## config.mk

```make
export PLATFORM = asap7
export DESIGN_NAME = alu_wide_seq
export DESIGN_NICKNAME = d
export VERILOG_FILES = /design/src/rtl/alu_wide_seq.sv
export SDC_FILE = /design/constraint.sdc
export NUM_CORES = 1
export LEC_CHECK = 0
export BUFFER_PORTS_ARGS = -buffer_cell BUFx2_ASAP7_75t_R
export CORE_ASPECT_RATIO = 0.8
export CORE_MARGIN = 3
export CORE_UTILIZATION = 48
export CORNER = WC
export CTS_CLUSTER_SIZE = 8
export DETAILED_ROUTE_END_ITERATION = 16
export GPL_ROUTABILITY_DRIVEN = 0
export GPL_TIMING_DRIVEN = 0
export HOLD_SLACK_MARGIN = 3.0
export MAX_ROUTING_LAYER = M5
export PLACE_DENSITY = 0.71
export SLEW_MARGIN = 30
export SYNTH_ARGS = -nofsm -noshare
export SYNTH_HDL_FRONTEND = slang
export SYNTH_SLANG_ARGS = --single-unit
```

## constraint.sdc

```tcl
# times in ps, capacitances in fF
create_clock -name CLK -period 1219 [get_ports CLK]
set_input_delay 0 -clock CLK [delete_from_list [all_inputs] [get_ports CLK]]
set_output_delay 0 -clock CLK [all_outputs]
set_load 10 [all_outputs]
```

## src/rtl/alu_wide_seq.sv

```systemverilog
// alu_wide_seq: two-pass 16-bit arithmetic sequencer (ADD HL,rr / ADD SP,e / INC rr / DEC rr).
// The low byte is added in one pass and the high byte in the next, with the carry chained between them.
// The 16-bit result and the flags are presented for one cycle in DONE.
// Ports:
//   CLK        clock, rising edge
//   nRESET     asynchronous active-low reset
//   start      request, accepted only in IDLE when abort is low
//   op         00 ADD16, 01 ADDSPE, 10 INC16, 11 DEC16 (sampled with start)
//   opa, opb   operands (opb[7:0] = e for ADDSPE; opb ignored for INC16/DEC16)
//   abort      synchronous cancel; returns to IDLE with no done
//   busy       high in LOW, HIGH and DONE
//   done       one-cycle completion pulse
//   result     last completed 16-bit result, held between operations
//   flags_out  {Z,N,H,C} values, non-zero only in DONE
//   flags_we   {Z,N,H,C} write enables, non-zero only in DONE
module alu_wide_seq #(
  parameter int unsigned BYTE_W = 8
) (
  input  logic                  CLK,
  input  logic                  nRESET,
  input  logic                  start,
  input  logic [1:0]            op,
  input  logic [2*BYTE_W-1:0]   opa,
  input  logic [2*BYTE_W-1:0]   opb,
  input  logic                  abort,
  output logic                  busy,
  output logic                  done,
  output logic [2*BYTE_W-1:0]   result,
  output logic [3:0]            flags_out,
  output logic [3:0]            flags_we
);

  localparam int unsigned W   = 2 * BYTE_W;
  localparam int unsigned NIB = BYTE_W / 2;

  typedef enum logic [1:0] {IDLE, LOW, HIGH, DONE} state_t;
  typedef enum logic [1:0] {OP_ADD16, OP_ADDSPE, OP_INC16, OP_DEC16} op_t;

  state_t              state;
  op_t                 op_q;
  logic [W-1:0]        a_q;
  logic [W-1:0]        b_q;
  logic                cin0;
  logic                c4, c8, c12, c16;
  logic [BYTE_W-1:0]   work_lo;

  logic [BYTE_W:0]     lo_sum;
  logic [BYTE_W:0]     hi_sum;
  logic                lo_nib_c;
  logic                hi_nib_c;

  always_comb begin
    lo_sum = {1'b0, a_q[BYTE_W-1:0]} + {1'b0, b_q[BYTE_W-1:0]} + {{BYTE_W{1'b0}}, cin0};
    hi_sum = {1'b0, a_q[W-1:BYTE_W]} + {1'b0, b_q[W-1:BYTE_W]} + {{BYTE_W{1'b0}}, c8};
    // Carry into the middle bit of a pass, recovered from sum ^ a ^ b at that bit.
    lo_nib_c = lo_sum[NIB] ^ a_q[NIB] ^ b_q[NIB];
    hi_nib_c = hi_sum[NIB] ^ a_q[BYTE_W+NIB] ^ b_q[BYTE_W+NIB];
  end

  always_ff @(posedge CLK or negedge nRESET) begin
    if (!nRESET) begin
      state   <= IDLE;
      op_q    <= OP_ADD16;
      a_q     <= '0;
      b_q     <= '0;
      cin0    <= 1'b0;
      c4      <= 1'b0;
      c8      <= 1'b0;
      c12     <= 1'b0;
      c16     <= 1'b0;
      work_lo <= '0;
      result  <= '0;
    end else if (abort) begin
      state <= IDLE;
    end else begin
      unique case (state)
        IDLE: begin
          if (start) begin
            op_q  <= op_t'(op);
            a_q   <= opa;
            state <= LOW;
            unique case (op_t'(op))
              OP_ADD16:  begin b_q <= opb; cin0 <= 1'b0; end
              OP_ADDSPE: begin b_q <= {{BYTE_W{opb[BYTE_W-1]}}, opb[BYTE_W-1:0]}; cin0 <= 1'b0; end
              OP_INC16:  begin b_q <= '0; cin0 <= 1'b1; end
              OP_DEC16:  begin b_q <= '1; cin0 <= 1'b0; end
            endcase
          end
        end
        LOW: begin
          work_lo <= lo_sum[BYTE_W-1:0];
          c8      <= lo_sum[BYTE_W];
          c4      <= lo_nib_c;
          state   <= HIGH;
        end
        HIGH: begin
          c16    <= hi_sum[BYTE_W];
          c12    <= hi_nib_c;
          // Result commits only here, so an abort in LOW/HIGH leaves the previous value intact.
          result <= {hi_sum[BYTE_W-1:0], work_lo};
          state  <= DONE;
        end
        DONE: state <= IDLE;
      endcase
    end
  end

  assign busy = (state != IDLE);
  assign done = (state == DONE);

  always_comb begin
    flags_out = '0;
    flags_we  = '0;
    if (state == DONE) begin
      unique case (op_q)
        OP_ADD16: begin
          flags_out = {1'b0, 1'b0, c12, c16};
          flags_we  = 4'b0111;
        end
        OP_ADDSPE: begin
          flags_out = {1'b0, 1'b0, c4, c8};
          flags_we  = 4'b1111;
        end
        default: begin
          flags_out = '0;
          flags_we  = '0;
        end
      endcase
    end
  end

endmodule
```

==> run summary, run 1 <==
Per report_power, the clock group accounts for 13.6% of the total. Combinational cells account for 51.2% of the total power. After clock tree synthesis, the clock-pin slew on the worst setup and hold paths is 34 ps. In the routed layout, each cell is associated on average with a via count of 5.916. The final HPWL from detailed placement is 877.7 um.

The top cell types in the final layout, fill and taps aside, are 189 x BUFx2, 65 x DFFASRHQNx1, 65 x TIEHIx1, 52 x INVx1. The minimum clock period was 559.5 ps. The most numerous cell type found on the critical path is MAJx2. The post-synthesis to final-layout area growth works out to 36.30%.

The logs give 0 for the number of nets with antenna violations after routing and 0 for the post-CTS setup buffer count. Summed over all nets, wire length on M4 after detailed routing comes to 152 um. The effective utilization at floorplan came out at 50.74%.

The flow ran to the end, and the final reports show no timing, DRC or antenna violations. Between clock sinks in the finished design, the worst skew comes to 6.923 ps. The number of nets in the layout came out at 647.

Of the total power, registers draw 35.2%. The count of input and output buffers came out at 61. Entering global routing, the biggest net connects 29 pins. The run gives 33 as the floorplan row count. The routed wire length on M3 is 523 um. The run gives 0 as the total count of max-transition violations in the final report. Detailed routing inserted a total of 3,993 vias. In this run the tightest slew margin relative to its limit is 63.48%.

The tools report the kind of start point of the critical path as a flip-flop. The switching share of total power is 39.33%. The total routing usage reported by global routing came out at 6.987%. The commonest non-fill, non-tap cell in the layout is BUFx2. After synthesis the netlist holds a flip-flop and latch count of 65. For the sequential element share of the synthesized area, the log shows 46.72%. Final routed DRC violation total: 0. Counting along the longest clock path gives a buffer depth of 2.

The die covers 272.4 um^2. The total of max-cap violations was 0; the number of global-route vias before repair was 3,700. The classification of the worst setup path was flip-flop to flip-flop. For this design the total switching power over the nets is 96.00 uW. For the fmax, the log shows 1.787 GHz. Across all setup checks in the final design, the least slack found is 659.5 ps. At the worst endpoint, the arrival time is 621 ps. After synthesis the cells add up to 52.74 um^2. The number of warnings issued by yosys was 1; the filler cell count in the final layout was 532.

Internal power comes to 147.3 uW. For the worst-skew pair, the clock arrives at the later sink with an insertion delay of 91 ps. In this run the worst path has a maximum fanout of 3.

The run gives 0 ps as the accumulated negative setup slack. Setup repair after global routing left no endpoint under its margin. The standard cell with the maximum stage delay on the critical path was DFFASRHQNx1. The count of boundary I/O pins came out at 64. Setup violations remaining at the end of the flow were counted as 0. Of the available clock period, the critical path in the final layout requires 45.90%. The leakage power of the design is 718.7 nW. The signal on the critical path passes through INVx1 > FAx1 > INVx1 > FAx1 > MAJx2 > MAJx2 > MAJx2 > AO21x1 > XOR2x2 > OA21x2.

For the count of inserted antenna diode cells, the log shows 0. The proportion of layout cells with a drive suffix above 1 is 52.22%. STA classifies the critical path endpoint as a flip-flop.

The pre-antenna-repair detailed-routing pass consisted of 4 iterations. In the synthesized netlist, the number of instances is 360. The core region area is 103.9 um^2, and the final global-route overflow total is 0. The routed length per instance works out to 1.741 um. The tools report the worst-case vdd ir drop as 970.1 uV. Floorplan die width: 17.72 um. The buffer type at the clock tree root is BUFx4. The tools report the first-iteration detailed-routing DRC count as 105. TritonCTS built the clock tree. Count of distinct cell types in the synthesized netlist: 29. For the number of buffers added by the clock tree synthesis step, the log shows 9.

Endpoint required time on the critical path: 1280 ps. Wires add up to 1175 um. The first global-routing pass estimated 1874 um of wire. The tools report the hold violation total from the final report as 0. The average footprint of a synthesized cell is 0.1465 um^2.

Clock tree synthesis found a total of 65 sinks. The min-delay analysis places its worst path in the category input port to flip-flop. The delay contributed by the slowest stage of the critical path is 105 ps, and the wire length the detailed router placed on M2 is 462 um. The slew at the pin with the worst max-slew slack works out to 116.9 ps.

The most used flip-flop cell after synthesis is DFFASRHQNx1. Height of the die: 15.37 um. Before CTS, the worst setup slack after placement is 667.3 ps. For this design the ratio of total power to cell area is 3396 nW/um^2.

The H-tree was split into 3 levels. The async set-or-reset flop fraction in the synthesized netlist is 100.0%.
## Yosys cell counts (all sizes together), types with 3 or more instances
cell type  number  share of area (%)
FA              4                1.5
INV            52                4.3
AO21           24                4.0
DFFASRHQN      65                 47
NAND2          24                4.0
XOR2           12                3.6
OR3             4               0.66
OR4             3               0.61
BUF            26                3.8
OA21           24                4.6
AOI21          19                4.2
OA211          21                4.6
MAJ            17                4.2
XNOR2          12                3.7
NOR2           15                2.5
OR2             6                1.0
AND2           16                2.7
AND3            9                1.5
## power groups by stage
stage | Sequential (mW) | Clock (mW) | Combinational (mW)
global route | 0.0875 | 0.0352 | 0.131
CTS | 0.0860 | 0.0335 | 0.126
global placement | 0.0870 | 0 | 0.117
floorplan | 0.0850 | 0 | 0.101
finish | 0.0860 | 0.0332 | 0.125
detailed placement | 0.0872 | 0 | 0.118
## metrics by stage
stage / std cells / utilization, % / area (um^2) / hold slack [ps] / total power, mW
final: 675 / 69.16 / 71.88 / 10.26 / 0.2441
after global routing: 675 / 69.16 / 71.88 / 9.221 / 0.2536
after CTS: 675 / 69.16 / 71.88 / 7.707 / 0.2451
after detailed placement: 554 / 60.26 / 62.62 / 14.79 / 0.2057
after global placement: 552 / 59.61 / 61.95 / 36.15 / 0.2037
after floorplan: 425 / - / 55.58 / -28.25 / 0.1856
## path summary, 6_finish.rpt
path / start / to / slack, ps / cells after the start
worst max-delay path: b_q[0]$_DFFE_PN0P_ / work_lo[6]$_DFFE_PN0P_ / 660 / 10
worst min-delay path: abort / state[1]$_DFFE_PN0P_ / 10 / 5
worst max register to register: b_q[0]$_DFFE_PN0P_ / work_lo[6]$_DFFE_PN0P_ / 660 / 10
worst min register to register: b_q[0]$_DFFE_PN0P_ / b_q[0]$_DFFE_PN0P_ / 85 / 1
max in group asynchronous: nRESET / a_q[2]$_DFFE_PN0P_ / 1096 / 6
min in group asynchronous: nRESET / result[14]$_DFFE_PN0P_ / 16 / 5
## state kept, by name (all words and copies together) (netlist names)
| signal | flops |
|---|---|
| work_lo | 8 |
| b_q | 16 |
| c16 | 1 |
| c8 | 1 |
| cin0 | 1 |
| result | 16 |
| op_q | 2 |
| a_q | 16 |
| c12 | 1 |
| state | 2 |
| c4 | 1 |
## area by class of cell
| type | count | area [um^2] | share of cell area [%] |
|---|---|---|---|
| tap | 66 | 1.925 | 2.677 |
| timing repair buffer | 169 | 12.85 | 17.87 |
| clock buffer | 11 | 1.196 | 1.663 |
| clock inverter | 4 | 0.3353 | 0.4665 |
| buffer | 26 | 2.012 | 2.799 |
| inverter | 52 | 2.274 | 3.164 |
| tie | 67 | 2.931 | 4.077 |
| multi-input combinational | 215 | 23.72 | 33.00 |
| sequential | 65 | 24.64 | 34.28 |
## worst max-delay path, delay by kind of cell, from the launching register on
kind | cells | cell delay, ps
fa+ha+maj | 5 | 238
flops | 1 | 105
compound gates | 2 | 68
buf+inv | 2 | 66
xor+xnor | 1 | 52
## routing by layer
metal / up-vias / GRT usage (%) / part of all wire (%)
M1: 1571 / - / -
M3: 244 / 9.981 / 45
M2: 2140 / 12.12 / 39
M5: 0 / 1.342 / 3.1
M6: 0 / - / 0
M7: - / - / 0
M4: 38 / 2.724 / 13
## cells by family (layout without fill, tap and decap cells)
group,count (synthesis),in the layout,share of synthesized area (%)
AOI/OAI and AO/OA,93,93,18.97
and+or+nand+nor,77,77,12.88
adders and majority gates,21,21,5.778
xor gates and xnor gates,24,24,7.354
buffers and inverters,78,262,8.128
other,2,67,0.1659
DFF,65,65,46.72
## timing repair
item	CTS	global route
hold endpoints to repair	106	0
hold buffers	106	0
resized for setup	0	0
(Power assumes the default switching activity.)
==> run 2: changes to the inputs <==
--- a/config.mk
+++ b/config.mk
@@ -16,7 +16,7 @@
 export GPL_TIMING_DRIVEN = 0
 export HOLD_SLACK_MARGIN = 3.0
 export MAX_ROUTING_LAYER = M5
-export PLACE_DENSITY = 0.71
+export PLACE_DENSITY = 0.73
 export SLEW_MARGIN = 30
 export SYNTH_ARGS = -nofsm -noshare
 export SYNTH_HDL_FRONTEND = slang
==> constraint.sdc (replaced) <==
# times in ps, capacitances in fF
create_clock -name CLK -period 475 [get_ports CLK]
set_input_delay 0 -clock CLK [delete_from_list [all_inputs] [get_ports CLK]]
set_output_delay 0 -clock CLK [all_outputs]
set_load 10 [all_outputs]
==> run summary, run 2 (synthesis gave the netlist of run 1 again) <==
The worst reg2reg path startpoint was b_q[0]$_DFFE_PN0P_. The clock net in this run drives a total of 65 sinks. Power spread over the standard cell area amounts to 8861 nW/um^2. The initialized floorplan defines 33 standard-cell rows. Setup violations remaining at the end of the flow were counted as 6. For this configuration, the core starts out at a cell density of 50.74%. The worst setup path is launched from a flip-flop.

The worst hold path passes through 5 cells. For the pin with the worst max-slew slack, the measured transition is 133.0 ps. The clock latency on the worst-skew pair was 90 ps; the leakage power of the design was 738.0 nW. First-pass iteration count of the detailed router: 2.

Data arrival time at the worst-slack endpoint: 579 ps. The first-iteration detailed-routing DRC count is 81. The classification of the worst setup path was flip-flop to flip-flop. For this run, the top clock speed supported by timing is 1.930 GHz. The least setup slack across all paths after layout was -43.09 ps; the final cell utilization of the core was 70.52%.

The analysis attributes to net switching a power of 248.5 uW. For this run, the total global-route usage over all layers was measured as 7.029%. The post-synthesis to final-layout area growth was 38.98%; the floorplan die width was 17.72 um. VDD sags by at most 2174 uV. The critical path starts at b_q[0]$_DFFE_PN0P_. For the worst setup path, the data required time is 536 ps. The internal power of the cells totals 400.2 uW.

In this run the number of H-tree levels came out at 3. TritonCTS built the clock tree. In the final layout, flip-flops and latches occupy 24.64 um^2. The total count of max-transition violations in the final report is 0. Share of the cycle needed by the critical path after routing: 109.1%. The worst reg2reg path depth works out to 10.

The routed length per instance came out at 1.708 um. In this run the count of I/O pins placed on the die edge is 64. In the final timing run, aggregate negative setup slack is -171.4 ps.

The core region area was 103.9 um^2; the biggest fanout along the worst timing path was 2. The part of the total power dissipated in combinational logic was 52.2%. The switching share of total power is 38.27%, and the maximum clock path buffer count is 2. The clock transition at the register clock pins on the worst setup and hold paths after CTS was 31 ps; the proportion of layout cells with a drive suffix above 1 was 54.15%. Across the routed clock network, the largest skew measured is 6.044 ps.

The tools report the sequential share of power as 34.0%. In the final layout, the registers with the most flip-flops are a_q (16), b_q (16), result (16). During placement, the flow inserted port buffers numbering 61.

Maximum number of pins on one net before global-route repair: 29. The run gives 3,802 as the number of global-route vias before repair. Once detail routing completed, the nets flagged for antenna violations numbered 0.

The tools report the count of inserted antenna diode cells as 0. The flow ran to the end, but the final reports show violations. The die is 15.37 um tall.

The tools report the reg-to-reg endpoint as work_lo[6]$_DFFE_PN0P_. The final global-route overflow total was 0; the filler cell count in the final layout was 535. For the normalized max-slew margin, the log shows 58.45%.

Counting the buffers created by CTS gives 9. For this run, design rule violations remaining after detail routing come to 0. In the layout the commonest cells are 203 x BUFx2, 65 x DFFASRHQNx1, 65 x TIEHIx1, 49 x INVx1.

The logs give 0 for the hold violation total from the final report and 876 um for the final HPWL from detailed placement. The nature of the critical path endpoint was a flip-flop. The classification of the worst-slack hold path is input port to flip-flop.

The run gives 664 as the number of nets in the layout. Max-cap violations in this run came to 0. The library cell used most frequently in the layout, excluding fill and tap cells, is BUFx2. The final reports fail on negative setup slack.

For the floorplan die area, the log shows 272.4 um^2. The first global-routing pass estimated 1900 um of wire. The routed via count divided by cell count is 5.935, and the final wirelength is 1182 um. Including well taps, the total number of placed cells is 554.

Setup repair after global routing could not meet its margin everywhere. The detailed router placed 4,107 vias in this run. The cell sitting at the root of the clock tree is a BUFx4.

The tools report the startpoint of the worst hold path as abort. The worst hold path endpoint was state[1]$_DFFE_PN0P_. The proportion of power drawn by the clock network is 13.8%, and the register-to-register path setup slack is -43 ps. Subtracting the final worst setup slack from the clock period gives 518.1 ps. The tools report the count of non-filler cells in the finished layout as 692.

Area occupied by multi-input gates: 23.74 um^2.
-- run 2: cell count changes in the layout (fill, tap and decap cells not counted), moves of 3 or more --
| cell | previous run | this run |
|---|---|---|
| BUFx2 | 189 | 203 |
| BUFx3 | 3 | 6 |
| BUFx8 | 0 | 3 |
| INVx1 | 52 | 49 |
| INVx2 | 0 | 3 |
| INVx4 | 3 | 0 |
-- run 2: power groups by stage --
| stage | registers, mW | clock network, mW | logic [mW] |
|---|---|---|---|
| 2_1_floorplan | 0.218 | 0 | 0.257 |
| 3_5_place_dp | 0.224 | 0 | 0.303 |
| 5_1_grt | 0.224 | 0.0946 | 0.354 |
| 3_3_place_gp | 0.223 | 0 | 0.299 |
| 6_report | 0.221 | 0.0894 | 0.339 |
| 4_1_cts | 0.221 | 0.0902 | 0.331 |
-- run 2: what timing repair did --
action | CTS | global route
setup buffers | 11 | 9
resized for setup | 3 | 3
pin swaps | 7 | 11
hold buffers | 104 | 0
endpoints found under the setup margin | 5 | 8
hold endpoints to repair | 106 | 0
-- run 2: metal layers --
| metal | global-route usage (%) | up-vias | wire length (um) |
|---|---|---|---|
| M6 | - | 0 | 0 |
| M1 | - | 1604 | - |
| M3 | 10.19 | 216 | 530 |
| M5 | 2.065 | 0 | 60 |
| M4 | 2.555 | 40 | 141 |
| M7 | - | - | 0 |
| M2 | 11.59 | 2247 | 450 |
-- run 2: worst max path at each step --
stage                             endpoint  slack (ps)
floorplan           work_lo[6]$_DFFE_PN0P_         -46
global placement    work_lo[6]$_DFFE_PN0P_         -66
detailed placement  work_lo[6]$_DFFE_PN0P_         -74
CTS                 work_lo[6]$_DFFE_PN0P_         -44
global route               c16$_DFFE_PN0P_         -58
finish              work_lo[6]$_DFFE_PN0P_         -43
-- run 2: metrics by stage --
step	area, um^2	hold WS (ps)	setup WS (ps)	power, mW
4_1_cts	72.65	9.148	-43.79	0.6422
2_1_floorplan	55.58	-28.25	-45.74	0.4754
5_1_grt	73.29	10.87	-58.42	0.6731
3_5_place_dp	62.56	17.90	-74.50	0.5271
3_3_place_gp	61.95	36.32	-65.83	0.5222
6_report	73.29	12.94	-43.09	0.6495
-- run 2: layout make-up --
type | count | area share [%]
buffer | 26 | 2.745
clock buffer | 13 | 2.069
clock inverter | 2 | 0.1989
inverter | 52 | 3.163
multi-input combinational | 215 | 32.39
sequential | 65 | 33.62
tap | 66 | 2.626
tie | 67 | 3.998
timing repair buffer | 186 | 19.20
-- run 2: critical path, cell delays in order, from the launching register on --
cell	delay, ps
DFFASRHQNx1	97
INVx1	28
FAx1	34
INVx1	30
FAx1	39
MAJx2	52
MAJx2	46
MAJx2	43
AO21x1	38
XOR2x2	52
OA21x2	30
==> run 3: changes to the inputs <==
--- a/config.mk
+++ b/config.mk
@@ -6,17 +6,20 @@
 export NUM_CORES = 1
 export LEC_CHECK = 0
 export BUFFER_PORTS_ARGS = -buffer_cell BUFx2_ASAP7_75t_R
+export CELL_PAD_IN_SITES_DETAIL_PLACEMENT = 0
+export CELL_PAD_IN_SITES_GLOBAL_PLACEMENT = 1
 export CORE_ASPECT_RATIO = 0.8
 export CORE_MARGIN = 3
-export CORE_UTILIZATION = 48
+export CORE_UTILIZATION = 42
 export CORNER = WC
+export CTS_BUF_LIST = BUFx8_ASAP7_75t_R BUFx16f_ASAP7_75t_R
 export CTS_CLUSTER_SIZE = 8
 export DETAILED_ROUTE_END_ITERATION = 16
 export GPL_ROUTABILITY_DRIVEN = 0
 export GPL_TIMING_DRIVEN = 0
 export HOLD_SLACK_MARGIN = 3.0
 export MAX_ROUTING_LAYER = M5
-export PLACE_DENSITY = 0.73
+export PLACE_DENSITY_LB_ADDON = 0.1
 export SLEW_MARGIN = 30
 export SYNTH_ARGS = -nofsm -noshare
 export SYNTH_HDL_FRONTEND = slang
==> run summary, run 3 (synthesis gave the netlist of run 1 again) <==
The flow ran to the end, but the final reports show violations. The final reports fail on negative setup slack. The data arrival time at the worst-slack endpoint was 565 ps; the number of global-route vias before repair was 3,446. Adding up every negative setup slack in the final design gives -143.6 ps. The final global-route overflow total is 0. The logs give 0 for the total of max-cap violations and 654.8 uW for the overall power after layout. For this block, wires on M2 add up to 460 um. Floorplan die width: 18.53 um.

Fill cells in the final layout number 701. The tree built by TritonCTS fans out to 65 sinks. The biggest fanout along the worst timing path came out at 2. In this run the worst hold path is classified as input port to asynchronous set/reset pin. The routed wire length on M3 is 485 um, and the count of input and output buffers is 61.

TritonCTS built the clock tree. The register-to-register path setup slack came out at -47 ps. Clock tree synthesis inserted a total of 9 buffers. The run gives 24.64 um^2 as the area of all sequential standard cells. The clock transition at the register clock pins on the worst setup and hold paths after CTS works out to 21 ps. The worst setup path is launched from a flip-flop. Based on the critical path, the design can be clocked at up to 1.917 GHz. The worst register-to-register path has a depth of 10. The hold violation total from the final report was 0.

During I/O placement, the number of pins put on the boundary was 64. The floorplan step set the die height to 16.02 um. The tools report the reg-to-reg endpoint as work_lo[6]$_DFFE_PN0P_. No sink is reached through more buffers than the 2 on the longest clock path. The largest registers in the layout are a_q (16), b_q (16), result (16). In this run the core area contains 36 standard-cell rows. The number of antenna diodes in the final layout is 0. The routed via count divided by cell count was 5.755.

For this block, the via count after detailed routing is 3,735. The total area inside the core boundary comes to 121.2 um^2. The total power density per cell area is 9290 nW/um^2, and the post-synthesis to final-layout area growth is 33.65%. Classification of the worst setup path: flip-flop to flip-flop. The total count of max-transition violations in the final report was 0; the H-tree level count was 3. The effective utilization at floorplan was 43.49%. The least setup slack across all paths after layout is -46.63 ps. VDD sags by at most 2612 uV.

The startpoint identified for the worst register-to-register timing path is b_q[0]$_DFFE_PN0P_. The analysis attributes to cell leakage a power of 692.5 nW. After detailed routing, the total wire length is 1124 um. Clock latency on the worst-skew pair, taken at its later pin, is 75 ps. Subtracting the final worst setup slack from the clock period gives 521.6 ps. Nature of the critical path endpoint: a flip-flop. The slew at the pin with the worst max-slew slack works out to 147.8 ps. Leaving out fill and tap cells, the most frequent cells in the layout are 151 x BUFx2, 65 x DFFASRHQNx1, 65 x TIEHIx1, 50 x INVx1.

The final HPWL from detailed placement was 882.4 um; the routed length per instance was 1.732 um. The clock arrives with 4.213 ps of skew. Setup repair after global routing could not meet its margin everywhere. The final layout contains 615 nets.

The tools report the first-iteration detailed-routing DRC count as 38. Measured against its own limit, the worst slew margin works out to 53.83%. At the worst endpoint, the required time is 519 ps. The pre-antenna-repair detailed-routing pass consisted of 3 iterations. The run gives 6.125% as the total routing usage reported by global routing.

In the detailed route, the total length drawn on M4 is 138 um. After layout, the worst path uses 109.8% of the clock period. In the routed design, unresolved DRC markers number 0. Before CTS, the worst setup slack after placement is -74.07 ps. The floorplan die area came out at 296.9 um^2.

In the final layout, the share of cells above drive strength 1 is 50.09%. The number of setup violations in the final report was 5; the area occupied by multi-input gates was 23.79 um^2. Number of nets with antenna violations after routing: 0.

The tree is rooted in a BUFx8. The first global-routing pass estimated 1797 um of wire. For the maximum number of pins on one net before global-route repair, the log shows 25.

The library cell used most frequently in the layout, excluding fill and tap cells, is BUFx2.
run 3: changes by cell type in the layout (fill, tap and decap cells not counted):
cell     previous run  this run
AND2x2             16        15
AND2x4              0         1
BUFx12f             1         2
BUFx16f             1         0
BUFx2             203       151
BUFx3               6         7
BUFx4              10         1
BUFx6f              1         2
BUFx8               3        11
INVx1              49        50
INVx2               3         5
INVx3               2         1
run 3: worst max-delay path, stage by stage (launching register included):
cell and delay [ps]:
DFFASRHQNx1 99, INVx2 24, FAx1 34, INVx1 31, FAx1 38, MAJx2 51
MAJx2 46, MAJx2 44, AO21x1 39, XOR2x2 53, OA21x2 30
run 3: worst max-delay path by stage:
stage	start	to	slack (ps)	cells after the start
6_report	b_q[0]$_DFFE_PN0P_	work_lo[6]$_DFFE_PN0P_	-47	10
5_1_grt	b_q[0]$_DFFE_PN0P_	work_lo[6]$_DFFE_PN0P_	-61	10
4_1_cts	b_q[0]$_DFFE_PN0P_	work_lo[6]$_DFFE_PN0P_	-42	10
3_5_place_dp	b_q[0]$_DFFE_PN0P_	work_lo[6]$_DFFE_PN0P_	-74	10
3_3_place_gp	b_q[0]$_DFFE_PN0P_	work_lo[6]$_DFFE_PN0P_	-69	10
2_1_floorplan	b_q[0]$_DFFE_PN0P_	work_lo[6]$_DFFE_PN0P_	-46	10
run 3: metal layers:
metal / GRT usage, % / vias to the layer above / part of all wire [%]
M1: - / 1507 / -
M2: 10.56 / 2047 / 41
M3: 8.019 / 143 / 43
M4: 3.016 / 38 / 12
M5: 1.650 / 0 / 3.6
M6: - / 0 / 0
M7: - / - / 0
run 3: metrics by stage:
step / util, % / cells / hold slack [ps] / cell area (um^2)
4_1_cts: 57.53 / 642 / 3.040 / 69.75
6_report: 58.13 / 649 / 3.535 / 70.48
3_3_place_gp: 51.24 / 558 / 36.15 / 62.13
2_1_floorplan: - / 425 / -28.25 / 55.58
3_5_place_dp: 51.70 / 560 / 26.83 / 62.68
5_1_grt: 58.13 / 649 / 3.842 / 70.48
run 3: layout make-up:
cell class	instances	area share [%]
inverter	52	3.289
buffer	26	2.855
clock buffer	11	2.731
timing repair buffer	137	14.94
tap	72	2.979
multi-input combinational	215	33.76
tie	67	4.158
clock inverter	4	0.3310
sequential	65	34.96
run 3: power breakdown:
| group | switching (mW) | total [mW] | internal, mW |
|---|---|---|---|
| sequential | 0.0356 | 0.221 | 0.185 |
| clock | 0.0449 | 0.108 | 0.0629 |
| combinational | 0.164 | 0.326 | 0.161 |
run 3: what timing repair did:
action	4_1_cts	5_1_grt
hold buffers	57	0
setup buffers	10	9
hold endpoints to repair	86	0
resized for setup	2	8
endpoints found under the setup margin	4	8
pin swaps	4	11
